--- src/rtl/seg_scan_capture.sv ---
// seg_scan_capture: passive monitor for a multiplexed, active-low 7-segment bus.
// It synchronizes SEG/DIGIT and waits for each digit slot to hold steady for
// SETTLE_CYCLES cycles. It then decodes the segment pattern back to a hex
// nibble and publishes a full 8-slot frame once every slot has been seen.
// Optional feature macro: SEG_SCAN_DP_EN. It captures and publishes the decimal
// points. When it is left undefined, SEG bit7 is ignored and DP_MASK reads 0.
module seg_scan_capture #(
    parameter int unsigned SETTLE_CYCLES = 16
) (
    input  logic        CLK,
    input  logic        RST_N,
    input  logic [7:0]  SEG,
    input  logic [7:0]  DIGIT,
    output logic [31:0] DIGITS,
    output logic [7:0]  ERR_MASK,
    output logic [7:0]  DP_MASK,
    output logic        FRAME_VALID
);

`ifdef SEG_SCAN_DP_EN
    localparam int SEG_W = 8;
`else
    localparam int SEG_W = 7;
`endif
    localparam int KEY_W = SEG_W + 8;

    localparam logic [15:0] SETTLE_LAST = 16'(SETTLE_CYCLES - 1);
    localparam logic [15:0] SETTLE_MAX  = 16'(SETTLE_CYCLES);

    typedef enum logic [1:0] {
        ST_IDLE    = 2'd0,
        ST_SETTLE  = 2'd1,
        ST_CAPTURE = 2'd2,
        ST_HOLD    = 2'd3
    } state_t;

    // Active-high gfedcba pattern to {error, nibble}.
    function automatic logic [4:0] seg_decode(input logic [6:0] seg_on);
        logic [4:0] res;
        case (seg_on)
            7'h3F:   res = 5'h00;
            7'h06:   res = 5'h01;
            7'h5B:   res = 5'h02;
            7'h4F:   res = 5'h03;
            7'h66:   res = 5'h04;
            7'h6D:   res = 5'h05;
            7'h7D:   res = 5'h06;
            7'h07:   res = 5'h07;
            7'h7F:   res = 5'h08;
            7'h6F:   res = 5'h09;
            7'h77:   res = 5'h0A;
            7'h7C:   res = 5'h0B;
            7'h39:   res = 5'h0C;
            7'h5E:   res = 5'h0D;
            7'h79:   res = 5'h0E;
            7'h71:   res = 5'h0F;
            default: res = 5'h10;
        endcase
        return res;
    endfunction

    // True when exactly one anode select is driven low.
    function automatic logic digit_valid(input logic [7:0] dig);
        logic res;
        case (dig)
            8'hFE, 8'hFD, 8'hFB, 8'hF7,
            8'hEF, 8'hDF, 8'hBF, 8'h7F: res = 1'b1;
            default:                    res = 1'b0;
        endcase
        return res;
    endfunction

    // Slot number selected by a valid active-low anode pattern.
    function automatic logic [2:0] slot_index(input logic [7:0] dig);
        logic [2:0] res;
        case (dig)
            8'hFE:   res = 3'd0;
            8'hFD:   res = 3'd1;
            8'hFB:   res = 3'd2;
            8'hF7:   res = 3'd3;
            8'hEF:   res = 3'd4;
            8'hDF:   res = 3'd5;
            8'hBF:   res = 3'd6;
            8'h7F:   res = 3'd7;
            default: res = 3'd0;
        endcase
        return res;
    endfunction

    logic [SEG_W-1:0] seg_s1_r, seg_s2_r;
    logic [7:0]       dig_s1_r, dig_s2_r;
    logic [KEY_W-1:0] key_s, key_prev_r;
    logic             changed_s, valid_s;
    logic [15:0]      cnt_r;
    state_t           state_r, state_nxt_s;
    logic             cap_en_s, cnt_clr_s;
    logic [2:0]       cap_slot_s;
    logic [4:0]       cap_dec_s;
    logic [7:0]       slot_bit_s;
    logic [31:0]      work_nib_r;
    logic [7:0]       work_err_r, seen_r;
    logic             pub_pend_r;

    assign key_s      = {seg_s2_r, dig_s2_r};
    assign changed_s  = (key_s != key_prev_r);
    assign valid_s    = digit_valid(dig_s2_r);
    // key_prev_r holds the value that was just proven stable, so capture from it.
    assign cap_slot_s = slot_index(key_prev_r[7:0]);
    assign cap_dec_s  = seg_decode(~key_prev_r[14:8]);
    assign slot_bit_s = 8'h01 << cap_slot_s;

    // Two-stage input synchronizer plus the previous-cycle copy used for change detection.
    always_ff @(posedge CLK) begin
        if (!RST_N) begin
            seg_s1_r   <= {SEG_W{1'b1}};
            seg_s2_r   <= {SEG_W{1'b1}};
            dig_s1_r   <= 8'hFF;
            dig_s2_r   <= 8'hFF;
            key_prev_r <= {KEY_W{1'b1}};
        end else begin
            seg_s1_r   <= SEG[SEG_W-1:0];
            seg_s2_r   <= seg_s1_r;
            dig_s1_r   <= DIGIT;
            dig_s2_r   <= dig_s1_r;
            key_prev_r <= key_s;
        end
    end

    // FSM state register.
    always_ff @(posedge CLK) begin
        if (!RST_N) begin
            state_r <= ST_IDLE;
        end else begin
            state_r <= state_nxt_s;
        end
    end

    // FSM next-state logic.
    always_comb begin
        state_nxt_s = state_r;
        case (state_r)
            ST_IDLE: begin
                if (valid_s) begin
                    state_nxt_s = ST_SETTLE;
                end else begin
                    state_nxt_s = ST_IDLE;
                end
            end
            ST_SETTLE: begin
                if (changed_s) begin
                    state_nxt_s = valid_s ? ST_SETTLE : ST_IDLE;
                end else if (cnt_r == SETTLE_LAST) begin
                    state_nxt_s = ST_CAPTURE;
                end else begin
                    state_nxt_s = ST_SETTLE;
                end
            end
            // A change seen during the capture cycle must not be lost to HOLD.
            ST_CAPTURE, ST_HOLD: begin
                if (changed_s) begin
                    state_nxt_s = valid_s ? ST_SETTLE : ST_IDLE;
                end else begin
                    state_nxt_s = ST_HOLD;
                end
            end
            default: state_nxt_s = ST_IDLE;
        endcase
    end

    // FSM outputs: slot write strobe and settle-counter control.
    always_comb begin
        cap_en_s  = 1'b0;
        cnt_clr_s = 1'b1;
        case (state_r)
            ST_SETTLE: begin
                cnt_clr_s = changed_s;
            end
            ST_CAPTURE: begin
                cap_en_s  = 1'b1;
            end
            default: begin
                cap_en_s  = 1'b0;
                cnt_clr_s = 1'b1;
            end
        endcase
    end

    // Settle counter: restarts on any change and saturates at SETTLE_CYCLES.
    always_ff @(posedge CLK) begin
        if (!RST_N) begin
            cnt_r <= 16'h0000;
        end else if (cnt_clr_s) begin
            cnt_r <= 16'h0000;
        end else if (cnt_r != SETTLE_MAX) begin
            cnt_r <= cnt_r + 16'h0001;
        end
    end

    // Working frame: slot write, seen tracking, and the frame-complete flag.
    always_ff @(posedge CLK) begin
        if (!RST_N) begin
            work_nib_r <= 32'h0000_0000;
            work_err_r <= 8'h00;
            seen_r     <= 8'h00;
            pub_pend_r <= 1'b0;
        end else begin
            pub_pend_r <= 1'b0;
            if (pub_pend_r) begin
                seen_r <= 8'h00;
            end
            if (cap_en_s) begin
                work_nib_r[{cap_slot_s, 2'b00} +: 4] <= cap_dec_s[3:0];
                work_err_r[cap_slot_s]               <= cap_dec_s[4];
                seen_r                               <= seen_r | slot_bit_s;
                pub_pend_r                           <= ((seen_r | slot_bit_s) == 8'hFF);
            end
        end
    end

    // Published frame: copied from the working registers one cycle after completion.
    always_ff @(posedge CLK) begin
        if (!RST_N) begin
            DIGITS      <= 32'h0000_0000;
            ERR_MASK    <= 8'h00;
            FRAME_VALID <= 1'b0;
        end else begin
            FRAME_VALID <= pub_pend_r;
            if (pub_pend_r) begin
                DIGITS   <= work_nib_r;
                ERR_MASK <= work_err_r;
            end
        end
    end

`ifdef SEG_SCAN_DP_EN
    logic [7:0] work_dp_r, dp_out_r;

    // Decimal-point working bits and their published copy.
    always_ff @(posedge CLK) begin
        if (!RST_N) begin
            work_dp_r <= 8'h00;
            dp_out_r  <= 8'h00;
        end else begin
            if (cap_en_s) begin
                work_dp_r[cap_slot_s] <= ~key_prev_r[15];
            end
            if (pub_pend_r) begin
                dp_out_r <= work_dp_r;
            end
        end
    end

    assign DP_MASK = dp_out_r;
`else
    assign DP_MASK = 8'h00;
`endif

endmodule

--- config.mk ---
export PLATFORM = asap7
export DESIGN_NAME = seg_scan_capture
export DESIGN_NICKNAME = d
export VERILOG_FILES = /design/src/rtl/seg_scan_capture.sv
export SDC_FILE = /design/constraint.sdc
export NUM_CORES = 1
export LEC_CHECK = 0
export ABC_AREA = 1
export BUFFER_PORTS_ARGS = -buffer_cell BUFx2_ASAP7_75t_R
export CORE_MARGIN = 0.5
export CORE_UTILIZATION = 55
export CORNER = WC
export DETAILED_ROUTE_END_ITERATION = 7
export GPL_ROUTABILITY_DRIVEN = 0
export GPL_TIMING_DRIVEN = 0
export PLACE_DENSITY = 0.83
export SLEW_MARGIN = 0
export SYNTH_ARGS = -nofsm -noshare
export SYNTH_HDL_FRONTEND = slang
export SYNTH_SLANG_ARGS = --single-unit
--- constraint.sdc ---
# times in ps, capacitances in fF
create_clock -name CLK -period 495 [get_ports CLK]
set_input_delay 49.5 -clock CLK [delete_from_list [all_inputs] [get_ports CLK]]
set_output_delay 49.5 -clock CLK [all_outputs]
set_load 5 [all_outputs]
-- After elaboration in Yosys (flattened, before gate mapping)
Index checks and enable logic that the tools add are counted.
- muxes and demuxes: 16
- shift-type cells: 3
- bitwise gates (word level): 3
- order comparisons: 2
- equal/unequal tests: 38
- add/sub/neg operators: 2
- reductions and logical operators: 7
- operators by type and width (kind ; number):
    == test 8 bit (second input constant) ; 14
    == test 7 bit (second input constant) ; 12
    case mux 5 bit (16 select lines) ; 1
    bitwise mux 32 bit ; 1
    variable shift 4 x 7 -> 32 bit (first input constant) ; 1
    indexed part select 4 x 7 -> 32 bit ; 1
    case mux 3 bit (7 select lines) ; 1
    adder 16 x 1 -> 16 bit (second input constant) ; 1
    == test 16 x 4 -> 1 bit (second input constant) ; 1
    == test 8 x 7 -> 1 bit (second input constant) ; 2
    two-way mux 8 bit ; 2
    != test 16 x 5 -> 1 bit (second input constant) ; 1
    != test 15 bit ; 1
    == test 7 x 3 -> 1 bit (second input constant) ; 2
    == test 7 x 6 -> 1 bit (second input constant) ; 2
    bitwise mux 8 bit ; 1
    bitwise OR 8 bit ; 1
    OR reduction 8 bit ; 1
    << shifter 1 x 3 -> 8 bit (first input constant) ; 1
    negator 5 -> 7 bit ; 1
    inverter 7 bit ; 1
    two-way mux 2 bit ; 3
    case mux 2 bit (3 select lines) ; 1
    two-way mux 1 bit ; 5
    11 further kinds ; 13
- input bits: 18
- output and inout bits: 49
- bits in registers: 153
- word-level logic and storage cells: 85

-- Logic depth before layout (Yosys ltp)
Gate-level depths: netlist of the first run.
- depth in word-level cells: 7
- gate-level depth with buffers: 11

-- Worst setup path before layout of the first run
Ideal clock, no wire load.
- kind: flip-flop to flip-flop
- start: register key_prev_r[7]
- end: register work_nib_r[9]
- path buffers: 0
- clock period less this slack: 438.6 ps
- arrival time: 409.3 ps
- stages on the path, launching flop included: 11
- setup time: 29.2 ps
- path slack: 56.4 ps
- cells stage by stage: DFFHQNx1 -> NOR2x2 -> NAND2x2 -> INVx5 -> NAND2x2 -> NAND2x1 -> OAI21x1 -> NOR2x2 -> INVx3 -> NOR2x1 -> NOR2x2
- longest elaborated chain between the ends: 5
- elaborated cells on any way between the ends: 12
- ends and longest elaborated chain (item ; RTL line ; text):
    from (decl) ; 92 ; logic [KEY_W-1:0] key_s, key_prev_r;
    from (signal assigned) ; 119 ; key_prev_r <= {KEY_W{1'b1}};
    from (signal assigned) ; 125 ; key_prev_r <= key_s;
    == test 8 x 7 -> 1 bit or == test 8 bit (tied branches) ; 76 ; case (dig)
    case mux 3 bit (7 select lines) * ; 76 ;
    negator 5 -> 7 bit * ; 212 ; work_nib_r[{cap_slot_s, 2'b00} +: 4] <= cap_dec_s[3:0];
    indexed part select 4 x 7 -> 32 bit or variable shift 4 x 7 -> 32 bit (tied branches) ; 212 ;
    bitwise mux 32 bit * ; 212 ;
    to (signal, indexed assignment) ; 212 ;
    to (decl) ; 100 ; logic [31:0] work_nib_r;
Mark *: on every way between the ends. The rest lies on a longest branch, timed or not.
A chain may end at the register's enable or synchronous reset.

-- Final worst setup path of the first run
- start: register key_prev_r[4]
- end: register work_nib_r[10]
The elaborated chain is that of the path after synthesis.

==> results.tsv, run 1 <==
metric	value	unit
status	complete, no violations	
slew_viol_final	0	
finalCriticalPeriod	473.9	ps
grt_max_degree	17	
wl_per_cell	1.533	um
avgSynthCellArea	0.1312	um2
fin_crit_sh	95.74	%
path_max_fanout	5	
synthDistinctLibCells	39	
maxSlewHeadroom	48.11	%
vias	6552	
die_y	15.12	um
crit_required	596	ps
postCtsSetupBuffers	0	
drt_iter0_drc	72	
tns	0	ps
core	197.1	um2
drt-total-wl	1634	um
ys_seq_elements	153	
holdCritPathClass	in -> reg	
clock_skew	9.004	ps
cts_buffers	17	
grt_pass1_vias	6219	
power.density	4770	nW/um2
post-route-drc-count	0	
finalPower	0.5995	mW
final_hold_viol_count	0	
holdPathStages	4	
r2r-end	work_nib_r[10]$_SDFFE_PN0P_	
worstSetupStartpointType	flip-flop	
max_freq	2110	MHz
die_x	15.12	um
synthCells	836	
fin_area	125.7	um2
async_reset_ff_share	0	%
insertion_delay	126	ps
syn_area	109.7	um2
tritoncts	built	
syn2layout_area_growth	14.58	%
dp_hpwl	1238	um
fillers	987	
grt_pass1_wl	2739	um
arrival	575	ps
wl_m4	101	um
timing.rr.start	key_prev_r[4]$_SDFF_PN1_	
holdPathEnd	seg_s1_r[4]$_SDFF_PN1_	
place_area	117.2	um2
wl_m3	848	um
reg2reg_depth	10	
wl_m2	650	um
overflow	0	
synth.yosys.seq_area_share	40.67	%
clockBufferDepth	2	
fin_nets	967	
track_usage	9.276	%
first_pass_iters	4	
antenna_cells	0	
initial_core_util	55.65	%
setup.worst_path.class	reg -> reg	
tightest_slew	166.1	ps
port_buffers	57	
top_layer_used	M5	
end_kind	flip-flop	
min-delay-start	SEG[4]	
placement_rows	52	
maxCapViolations	0	
antenna_left	0	
ioPinCount	67	
rsz0062_at_grt	no	
ir_drop	2664	uV
yosysWarnings	1	
p_leak	1601	nW
h-tree-depth	4	
setup_violations	0	
utilization	63.76	%
routed_via_density	6.146	
cts_sinks	153	
root_buffer	BUFx4	
clkSlewWorstSetupHoldPaths	26	ps
dieArea	228.7	um2
r2r_setup_slack	21	ps
ys.flop_type	DFFHQNx1	
layout-drive-gt1-share	34.93	%
synthesized netlist by cell type, types with 17 or more instances:
cell	count	share of area, %
AO21x1	20	1.6
AOI21x1	57	6.1
BUFx2	38	2.5
DFFHQNx1	153	41
INVx1	121	4.8
NAND2x1	100	8.0
NOR2x1	74	5.9
NOR2x2	22	2.9
OA21x2	67	6.2
OAI21x1	42	4.5
OR2x2	17	1.4
report_power, final:
part | switching [mW] | total [mW] | internal [mW]
Sequential | 0.00347 | 0.295 | 0.291
Combinational | 0.0249 | 0.0446 | 0.0186
Clock | 0.129 | 0.260 | 0.131
Total | 0.157 | 0.600 | 0.441
routing by layer:
layer,track usage [%],up-vias
M3,19.75,228
M4,2.307,48
M7,0,-
M6,0,0
M2,20.48,3469
M5,2.341,0
M1,-,2807
layout make-up:
class / instances / area [um2] / share of cell area [%]
multi-input cells: 505 / 55.36 / 44.04
plain buffers: 44 / 3.587 / 2.854
flip-flops and latches: 153 / 44.63 / 35.51
tie cells: 8 / 0.3499 / 0.2784
clock buffers: 18 / 3.485 / 2.772
well taps: 104 / 3.033 / 2.413
repair buffers: 87 / 6.342 / 5.046
inverters: 133 / 6.094 / 4.849
clock inverters: 14 / 2.814 / 2.239
cell families (layout without fill, tap and decap cells):
logic type | Yosys count | in the layout | synth area share (%)
flops | 153 | 153 | 40.67
simple gates | 288 | 288 | 27.70
other cells | 1 | 8 | 0.03987
buf+inv | 177 | 296 | 8.825
compound gates | 196 | 196 | 19.64
xor+xnor | 21 | 21 | 3.123
critical path: stages (launching register included):
cell	delay [ps]
DFFHQNx1	115
NOR2x2	48
NAND2x2	47
INVx5	25
NAND2x2	31
NAND2x1	21
OAI21x1	49
NOR2x2	48
INVx3	20
NOR2x1	23
NOR2x2	17
flip-flops by register name, summed over array words and instances, names as in the netlist:
register and cells:
seen_r 8, cnt_r 16, state_r 2, seg_s2_r 7, dig_s2_r 8, DIGITS 32, work_nib_r 32, ERR_MASK 8
pub_pend_r 1, work_err_r 8, key_prev_r 15, dig_s1_r 8, seg_s1_r 7, FRAME_VALID 1
repair_timing:
action                                  4_1_cts  5_1_grt
hold buffers                                 30        0
endpoints found under the setup margin        0        2
gates resized for setup                       0        1
endpoints found under the hold margin        15        0
cell usage in the layout (no fill, tap or decap), types with 4 or more instances in the layout:
master / n
OAI21x1: 42
NOR2x1: 74
DFFHQNx1: 152
NAND2x2: 10
NAND2x1: 100
OA21x2: 67
NOR2x2: 22
INVx5: 5
NOR3x2: 4
INVx1: 121
OR2x2: 17
AND2x2: 15
INVx2: 8
XNOR2x2: 11
NAND3x1: 15
BUFx10: 16
BUFx2: 125
AO21x1: 20
AND3x1: 9
BUFx4f: 5
TIELOx1: 8
XNOR2x1: 4
NOR3x1: 12
AOI21x1: 57
XOR2x2: 6
OA211x2: 4
how the worst max path moves through the flow:
stage	slack (ps)	startpoint	end	depth (start not counted)
after floorplan	56	key_prev_r[7]$_SDFF_PN1_	work_nib_r[9]$_SDFFE_PN0P_	10
after global placement	28	key_prev_r[7]$_SDFF_PN1_	work_nib_r[9]$_SDFFE_PN0P_	10
after detailed placement	23	key_prev_r[7]$_SDFF_PN1_	work_nib_r[10]$_SDFFE_PN0P_	10
after CTS	19	key_prev_r[7]$_SDFF_PN1_	work_nib_r[10]$_SDFFE_PN0P_	10
after global routing	0.5	key_prev_r[4]$_SDFF_PN1_	work_nib_r[9]$_SDFFE_PN0P_	10
final	21	key_prev_r[4]$_SDFF_PN1_	work_nib_r[10]$_SDFFE_PN0P_	10
through the flow:
| stage | hold WS [ps] | worst slack [ps] | cells |
|---|---|---|---|
| after detailed placement | 67.69 | 23.45 | 1004 |
| after floorplan | 66.48 | 56.42 | 843 |
| final | 11.75 | 21.10 | 1066 |
| after CTS | 7.367 | 18.83 | 1066 |
| after global routing | 3.707 | 0.5380 | 1066 |
| after global placement | 67.37 | 27.58 | 1004 |
Power figures use the tool's default switching activity.
==> run 2: changes to the inputs <==
- CTS_BUF_LIST: default -> BUFx16f_ASAP7_75t_R
==> results.tsv, run 2 (same netlist as run 1, synthesis figures left out) <==
metric	value	unit	change
r2r_setup_slack	26	ps	+5 ps
finalPower	0.6819	mW	+14%
maxCapViolations	0		unchanged
fillers	984		-0.30%
overflow	0		unchanged
max_freq	2131	MHz	+0.98%
wl_per_cell	1.563	um	+1.9%
regArea	44.63	um2	unchanged
r2r-end	work_nib_r[10]$_SDFFE_PN0P_		
dp_hpwl	1238	um	unchanged
worstSetupStartpointType	flip-flop		
ioPinCount	67		unchanged
cts_sinks	153		unchanged
fin_nets	939		-2.9%
setup_slack	25.68	ps	+4.583 ps
tightest_slew	164.0	ps	-2.048 ps
crit_end	work_nib_r[10]$_SDFFE_PN0P_		
cp_slowest_cell	DFFHQNx1		
crit_path_max_incr_delay	112	ps	-3 ps
multiInputGateArea	55.36	um2	unchanged
holdCritPathClass	in -> reg		
first_pass_iters	4		unchanged
tritoncts	built		
core	197.1	um2	unchanged
finalCriticalPeriod	469.3	ps	-4.583 ps
clockBufferDepth	2		unchanged
arrival	528	ps	-47 ps
post-route-drc-count	0		unchanged
post-place-ws	23.45	ps	unchanged
postCtsSetupBuffers	0		unchanged
antenna_left	0		unchanged
fin_crit_sh	94.81	%	-0.93 points
die_x	15.12	um	unchanged
insertion_delay	83	ps	-43 ps
layout_commonest_cell	DFFHQNx1		
path_cells	NOR2x2 -> NAND2x2 -> INVx5 -> NAND2x2 -> NAND2x1 -> OAI21x1 -> NOR2x2 -> INVx3 -> NOR2x1 -> NOR2x2		
crit_required	554	ps	-43 ps
crit_top_cell	NOR2x2		
grt_max_degree	17		unchanged
drt-total-wl	1622	um	-0.73%
setup.worst_path.class	reg -> reg		
layout-drive-gt1-share	32.98	%	-2.0 points
vias	6473		-1.2%
power.density	5426	nW/um2	+14%
h-tree-depth	4		unchanged
stdcell_count	1038		-2.6%
p_leak	1624	nW	+1.4%
clock_skew	7.508	ps	-1.496 ps
startpoint	key_prev_r[4]$_SDFF_PN1_		
track_usage	9.205	%	-0.071 points
ir_drop	2709	uV	+1.7%
maxSlewHeadroom	48.75	%	+0.64 points
reg.largest.list	DIGITS (32), work_nib_r (32), cnt_r (16)		
clkSlewWorstSetupHoldPaths	19	ps	-7 ps
final_hold_viol_count	0		unchanged
setup_violations	0		unchanged
antenna_cells	0		unchanged
status	complete, no violations		
port_buffers	57		unchanged
path_max_fanout	5		unchanged
slew_viol_final	0		unchanged
final_cell_mix	152 x DFFHQNx1, 121 x INVx1, 100 x NAND2x1, 97 x BUFx2, 74 x NOR2x1		
grt_pass1_wl	2708	um	-1.1%
timing.hold.ws	3.379	ps	-8.373 ps
grt_pass1_vias	6065		-2.5%
cts_buffers	17		unchanged
die_y	15.12	um	unchanged
tns	0	ps	unchanged
rsz0062_at_grt	no		
initial_core_util	55.65	%	unchanged
syn2layout_area_growth	14.57	%	about the same
dieArea	228.7	um2	unchanged
end_kind	flip-flop		
reg2reg_depth	10		unchanged
placement_rows	52		unchanged
routed_via_density	6.236		+1.5%
drt_iter0_drc	78		+8.3%
dp.cells	1004		unchanged
timing.rr.start	key_prev_r[4]$_SDFF_PN1_		
root_buffer	BUFx16f		
[run 2: worst min-delay path by stage]
stage | from | to | slack [ps] | depth (start not counted)
after CTS | SEG[0] | seg_s1_r[0]$_SDFF_PN1_ | 0.2 | 2
after global placement | dig_s1_r[1]$_SDFF_PN1_ | dig_s2_r[1]$_SDFF_PN1_ | 67 | 1
after floorplan | DIGIT[0] | dig_s1_r[0]$_SDFF_PN1_ | 66 | 1
after global routing | SEG[6] | seg_s1_r[6]$_SDFF_PN1_ | 0.2 | 2
final | SEG[4] | seg_s1_r[4]$_SDFF_PN1_ | 3 | 2
after detailed placement | seg_s1_r[4]$_SDFF_PN1_ | seg_s2_r[4]$_SDFF_PN1_ | 68 | 1
[run 2: repair_timing]
item / in CTS / in global routing
hold endpoints to repair: 0 / 2
resized for setup: 0 / 1
hold buffers: 0 / 2
setup endpoints to repair: 0 / 2
[run 2: per-stage QoR]
stage,utilization [%],area (um2)
finish,63.76,125.7
global route,63.76,125.7
CTS,63.68,125.5
detailed placement,59.45,117.2
global placement,59.45,117.2
floorplan,-,110.0
[run 2: cell type report]
class	instances	area share, %
clock inverters	15	2.285
multi-input cells	505	44.05
repair buffers	59	3.422
clock buffers	17	4.339
well taps	104	2.413
plain buffers	44	2.854
tie cells	8	0.2784
inverters	133	4.849
flip-flops and latches	153	35.51
[run 2: per-layer routing]
metal / GRT usage (%) / part of all wire, % / routed length, um / vias up
M5: 2.449 / 2.1 / 34 / 0
M3: 19.48 / 52 / 849 / 241
M1: - / - / - / 2751
M2: 20.57 / 39 / 640 / 3437
M6: 0 / 0 / 0 / 0
M4: 2.065 / 6.0 / 97 / 44
M7: 0 / 0 / 0 / -
[run 2: power by group]
part	internal, mW	total [mW]	switching, mW
Combinational	0.0164	0.0417	0.0242
Clock	0.200	0.343	0.143
Sequential	0.293	0.297	0.00346
[run 2: worst max-delay path, delay by kind of cell, from the launching register on]
family	cells	cell delay, ps
flip-flops	1	112
buffers and inverters	2	45
AND/OR/NAND/NOR	7	236
AO/OA/AOI/OAI	1	50
==> run 3: changes to the inputs <==
- PLACE_DENSITY: 0.83 -> 0.82
==> results.tsv, run 3 (same netlist as run 1, synthesis figures left out) <==
metric	value	unit	change
track_usage	9.088	%	-0.12 points
holdPathStages	2		unchanged
core	197.1	um2	unchanged
routed_via_density	6.176		-0.97%
arrival	532	ps	+4 ps
die_y	15.12	um	unchanged
worstSetupStartpointType	flip-flop		
path_cells	NOR2x2 -> NAND2x2 -> INVx5 -> NAND2x2 -> NAND2x1 -> OAI21x1 -> NOR2x2 -> INVx3 -> NOR2x1 -> NOR2x2		
initial_core_util	55.65	%	unchanged
layout-drive-gt1-share	33.58	%	+0.60 points
maxSlewHeadroom	50.69	%	+1.9 points
layout_commonest_cell	DFFHQNx1		
ioPinCount	67		unchanged
setup_violations	0		unchanged
place_area	117.2	um2	unchanged
finalCriticalPeriod	474.1	ps	+4.800 ps
clockBufferDepth	2		unchanged
reg.largest.list	DIGITS (32), work_nib_r (32), cnt_r (16)		
dieArea	228.7	um2	unchanged
setup.worst_path.class	reg -> reg		
syn2layout_area_growth	15.64	%	
maxCapViolations	0		unchanged
clock_skew	8.294	ps	+0.7863 ps
grt_pass1_wl	2665	um	-1.6%
wl_per_cell	1.572	um	+0.57%
ir_drop	2552	uV	-5.8%
crit_required	552	ps	about the same
tritoncts	built		
clkSlewWorstSetupHoldPaths	19	ps	about the same
holdCritPathClass	in -> reg		
drt_iter0_drc	81		+3.8%
crit_top_cell	NOR2x2		
vias	6472		-0.015%
tightest_slew	157.8	ps	-6.217 ps
status	complete, no violations		
first_pass_iters	3		-1
fin_crit_sh	95.78	%	+0.97 points
drt-total-wl	1647	um	+1.5%
final_cell_mix	153 x DFFHQNx1, 121 x INVx1, 106 x BUFx2, 100 x NAND2x1, 74 x NOR2x1		
final_hold_viol_count	0		unchanged
power.density	5457	nW/um2	+0.57%
antenna_left	0		unchanged
antenna_cells	0		unchanged
fin_area	126.9	um2	+0.94%
end_kind	flip-flop		
die_x	15.12	um	unchanged
tns	0	ps	unchanged
multiInputGateArea	55.36	um2	unchanged
fin_nets	949		+1.1%
cts_resized	0		unchanged
crit_path_max_incr_delay	113	ps	+2 ps
placement_rows	52		unchanged
grt_pass1_vias	6020		-0.74%
slew_viol_final	0		unchanged
cp_slowest_cell	DFFHQNx1		
max_freq	2109	MHz	-1.0%
grt_max_degree	17		unchanged
overflow	0		unchanged
cts_buffers	17		unchanged
h-tree-depth	4		unchanged
dp_hpwl	1232	um	-0.51%
fillers	988		+0.41%
port_buffers	57		unchanged
root_buffer	BUFx16f		
insertion_delay	84	ps	about the same
regArea	44.61	um2	about the same
post-route-drc-count	0		unchanged
reg2reg_depth	10		unchanged
rsz0062_at_grt	no		
cts_sinks	153		unchanged
p_leak	1643	nW	+1.2%
path_max_fanout	5		unchanged
-- run 3: cell count changes in the layout (fill, tap and decap cells not counted), sizes merged --
cell	before	now
BUF	120	131
CKINVDC	6	7
INV	142	140
-- run 3: per-layer routing --
layer  vias to the layer above  track usage [%]  routed length [um]
M1                        2771                -                   -
M3                         218            19.59                 865
M4                          49            1.978                 103
M6                           0                0                   0
M7                           -                0                   0
M2                        3434            19.87                 646
M5                           0            2.503                  32
-- run 3: area by class of cell --
cell class | instances | share of cell area [%]
Multi-Input combinational cell | 505 | 43.64
Sequential cell | 153 | 35.17
Buffer | 44 | 2.827
Tap cell | 104 | 2.391
Inverter | 133 | 4.804
Timing Repair Buffer | 69 | 4.023
Tie cell | 8 | 0.2758
Clock buffer | 18 | 4.551
Clock inverter | 14 | 2.322
-- run 3: per-stage QoR --
step	instances	setup WS, ps	power [mW]	util (%)	hold WS, ps
after floorplan	843	56.42	0.3409	-	66.48
after global placement	1004	28.09	0.3460	59.45	67.43
after detailed placement	1004	24.55	0.3465	59.45	67.75
after CTS	1036	19.80	0.6930	63.88	0.2752
after global routing	1048	3.605	0.7068	64.36	0.01443
final	1048	20.88	0.6923	64.36	2.509
-- run 3: timing repair --
action,4_1_cts,5_1_grt
endpoints found under the setup margin,0,1
setup buffers,0,2
hold buffers,0,10
endpoints found under the hold margin,0,10
-- run 3: critical path: cells and delay by family (launching register included) --
family / cells / cell delay [ps]
AND/OR/NAND/NOR: 7 / 235
flip-flops: 1 / 113
AO/OA/AOI/OAI: 1 / 49
buffers and inverters: 2 / 46
-- run 3: power by group --
group / internal [mW] / switching (mW)
clock: 0.210 / 0.143
sequential: 0.293 / 0.00347
combinational: 0.0172 / 0.0245
-- run 3: final timing paths --
| path | endpoint | startpoint | slack [ps] |
|---|---|---|---|
| max | work_nib_r[10]$_SDFFE_PN0P_ | key_prev_r[5]$_SDFF_PN1_ | 21 |
| min | seg_s1_r[2]$_SDFF_PN1_ | SEG[2] | 3 |
| max reg2reg | work_nib_r[10]$_SDFFE_PN0P_ | key_prev_r[5]$_SDFF_PN1_ | 21 |
| min reg2reg | dig_s2_r[5]$_SDFF_PN1_ | dig_s1_r[5]$_SDFF_PN1_ | 62 |
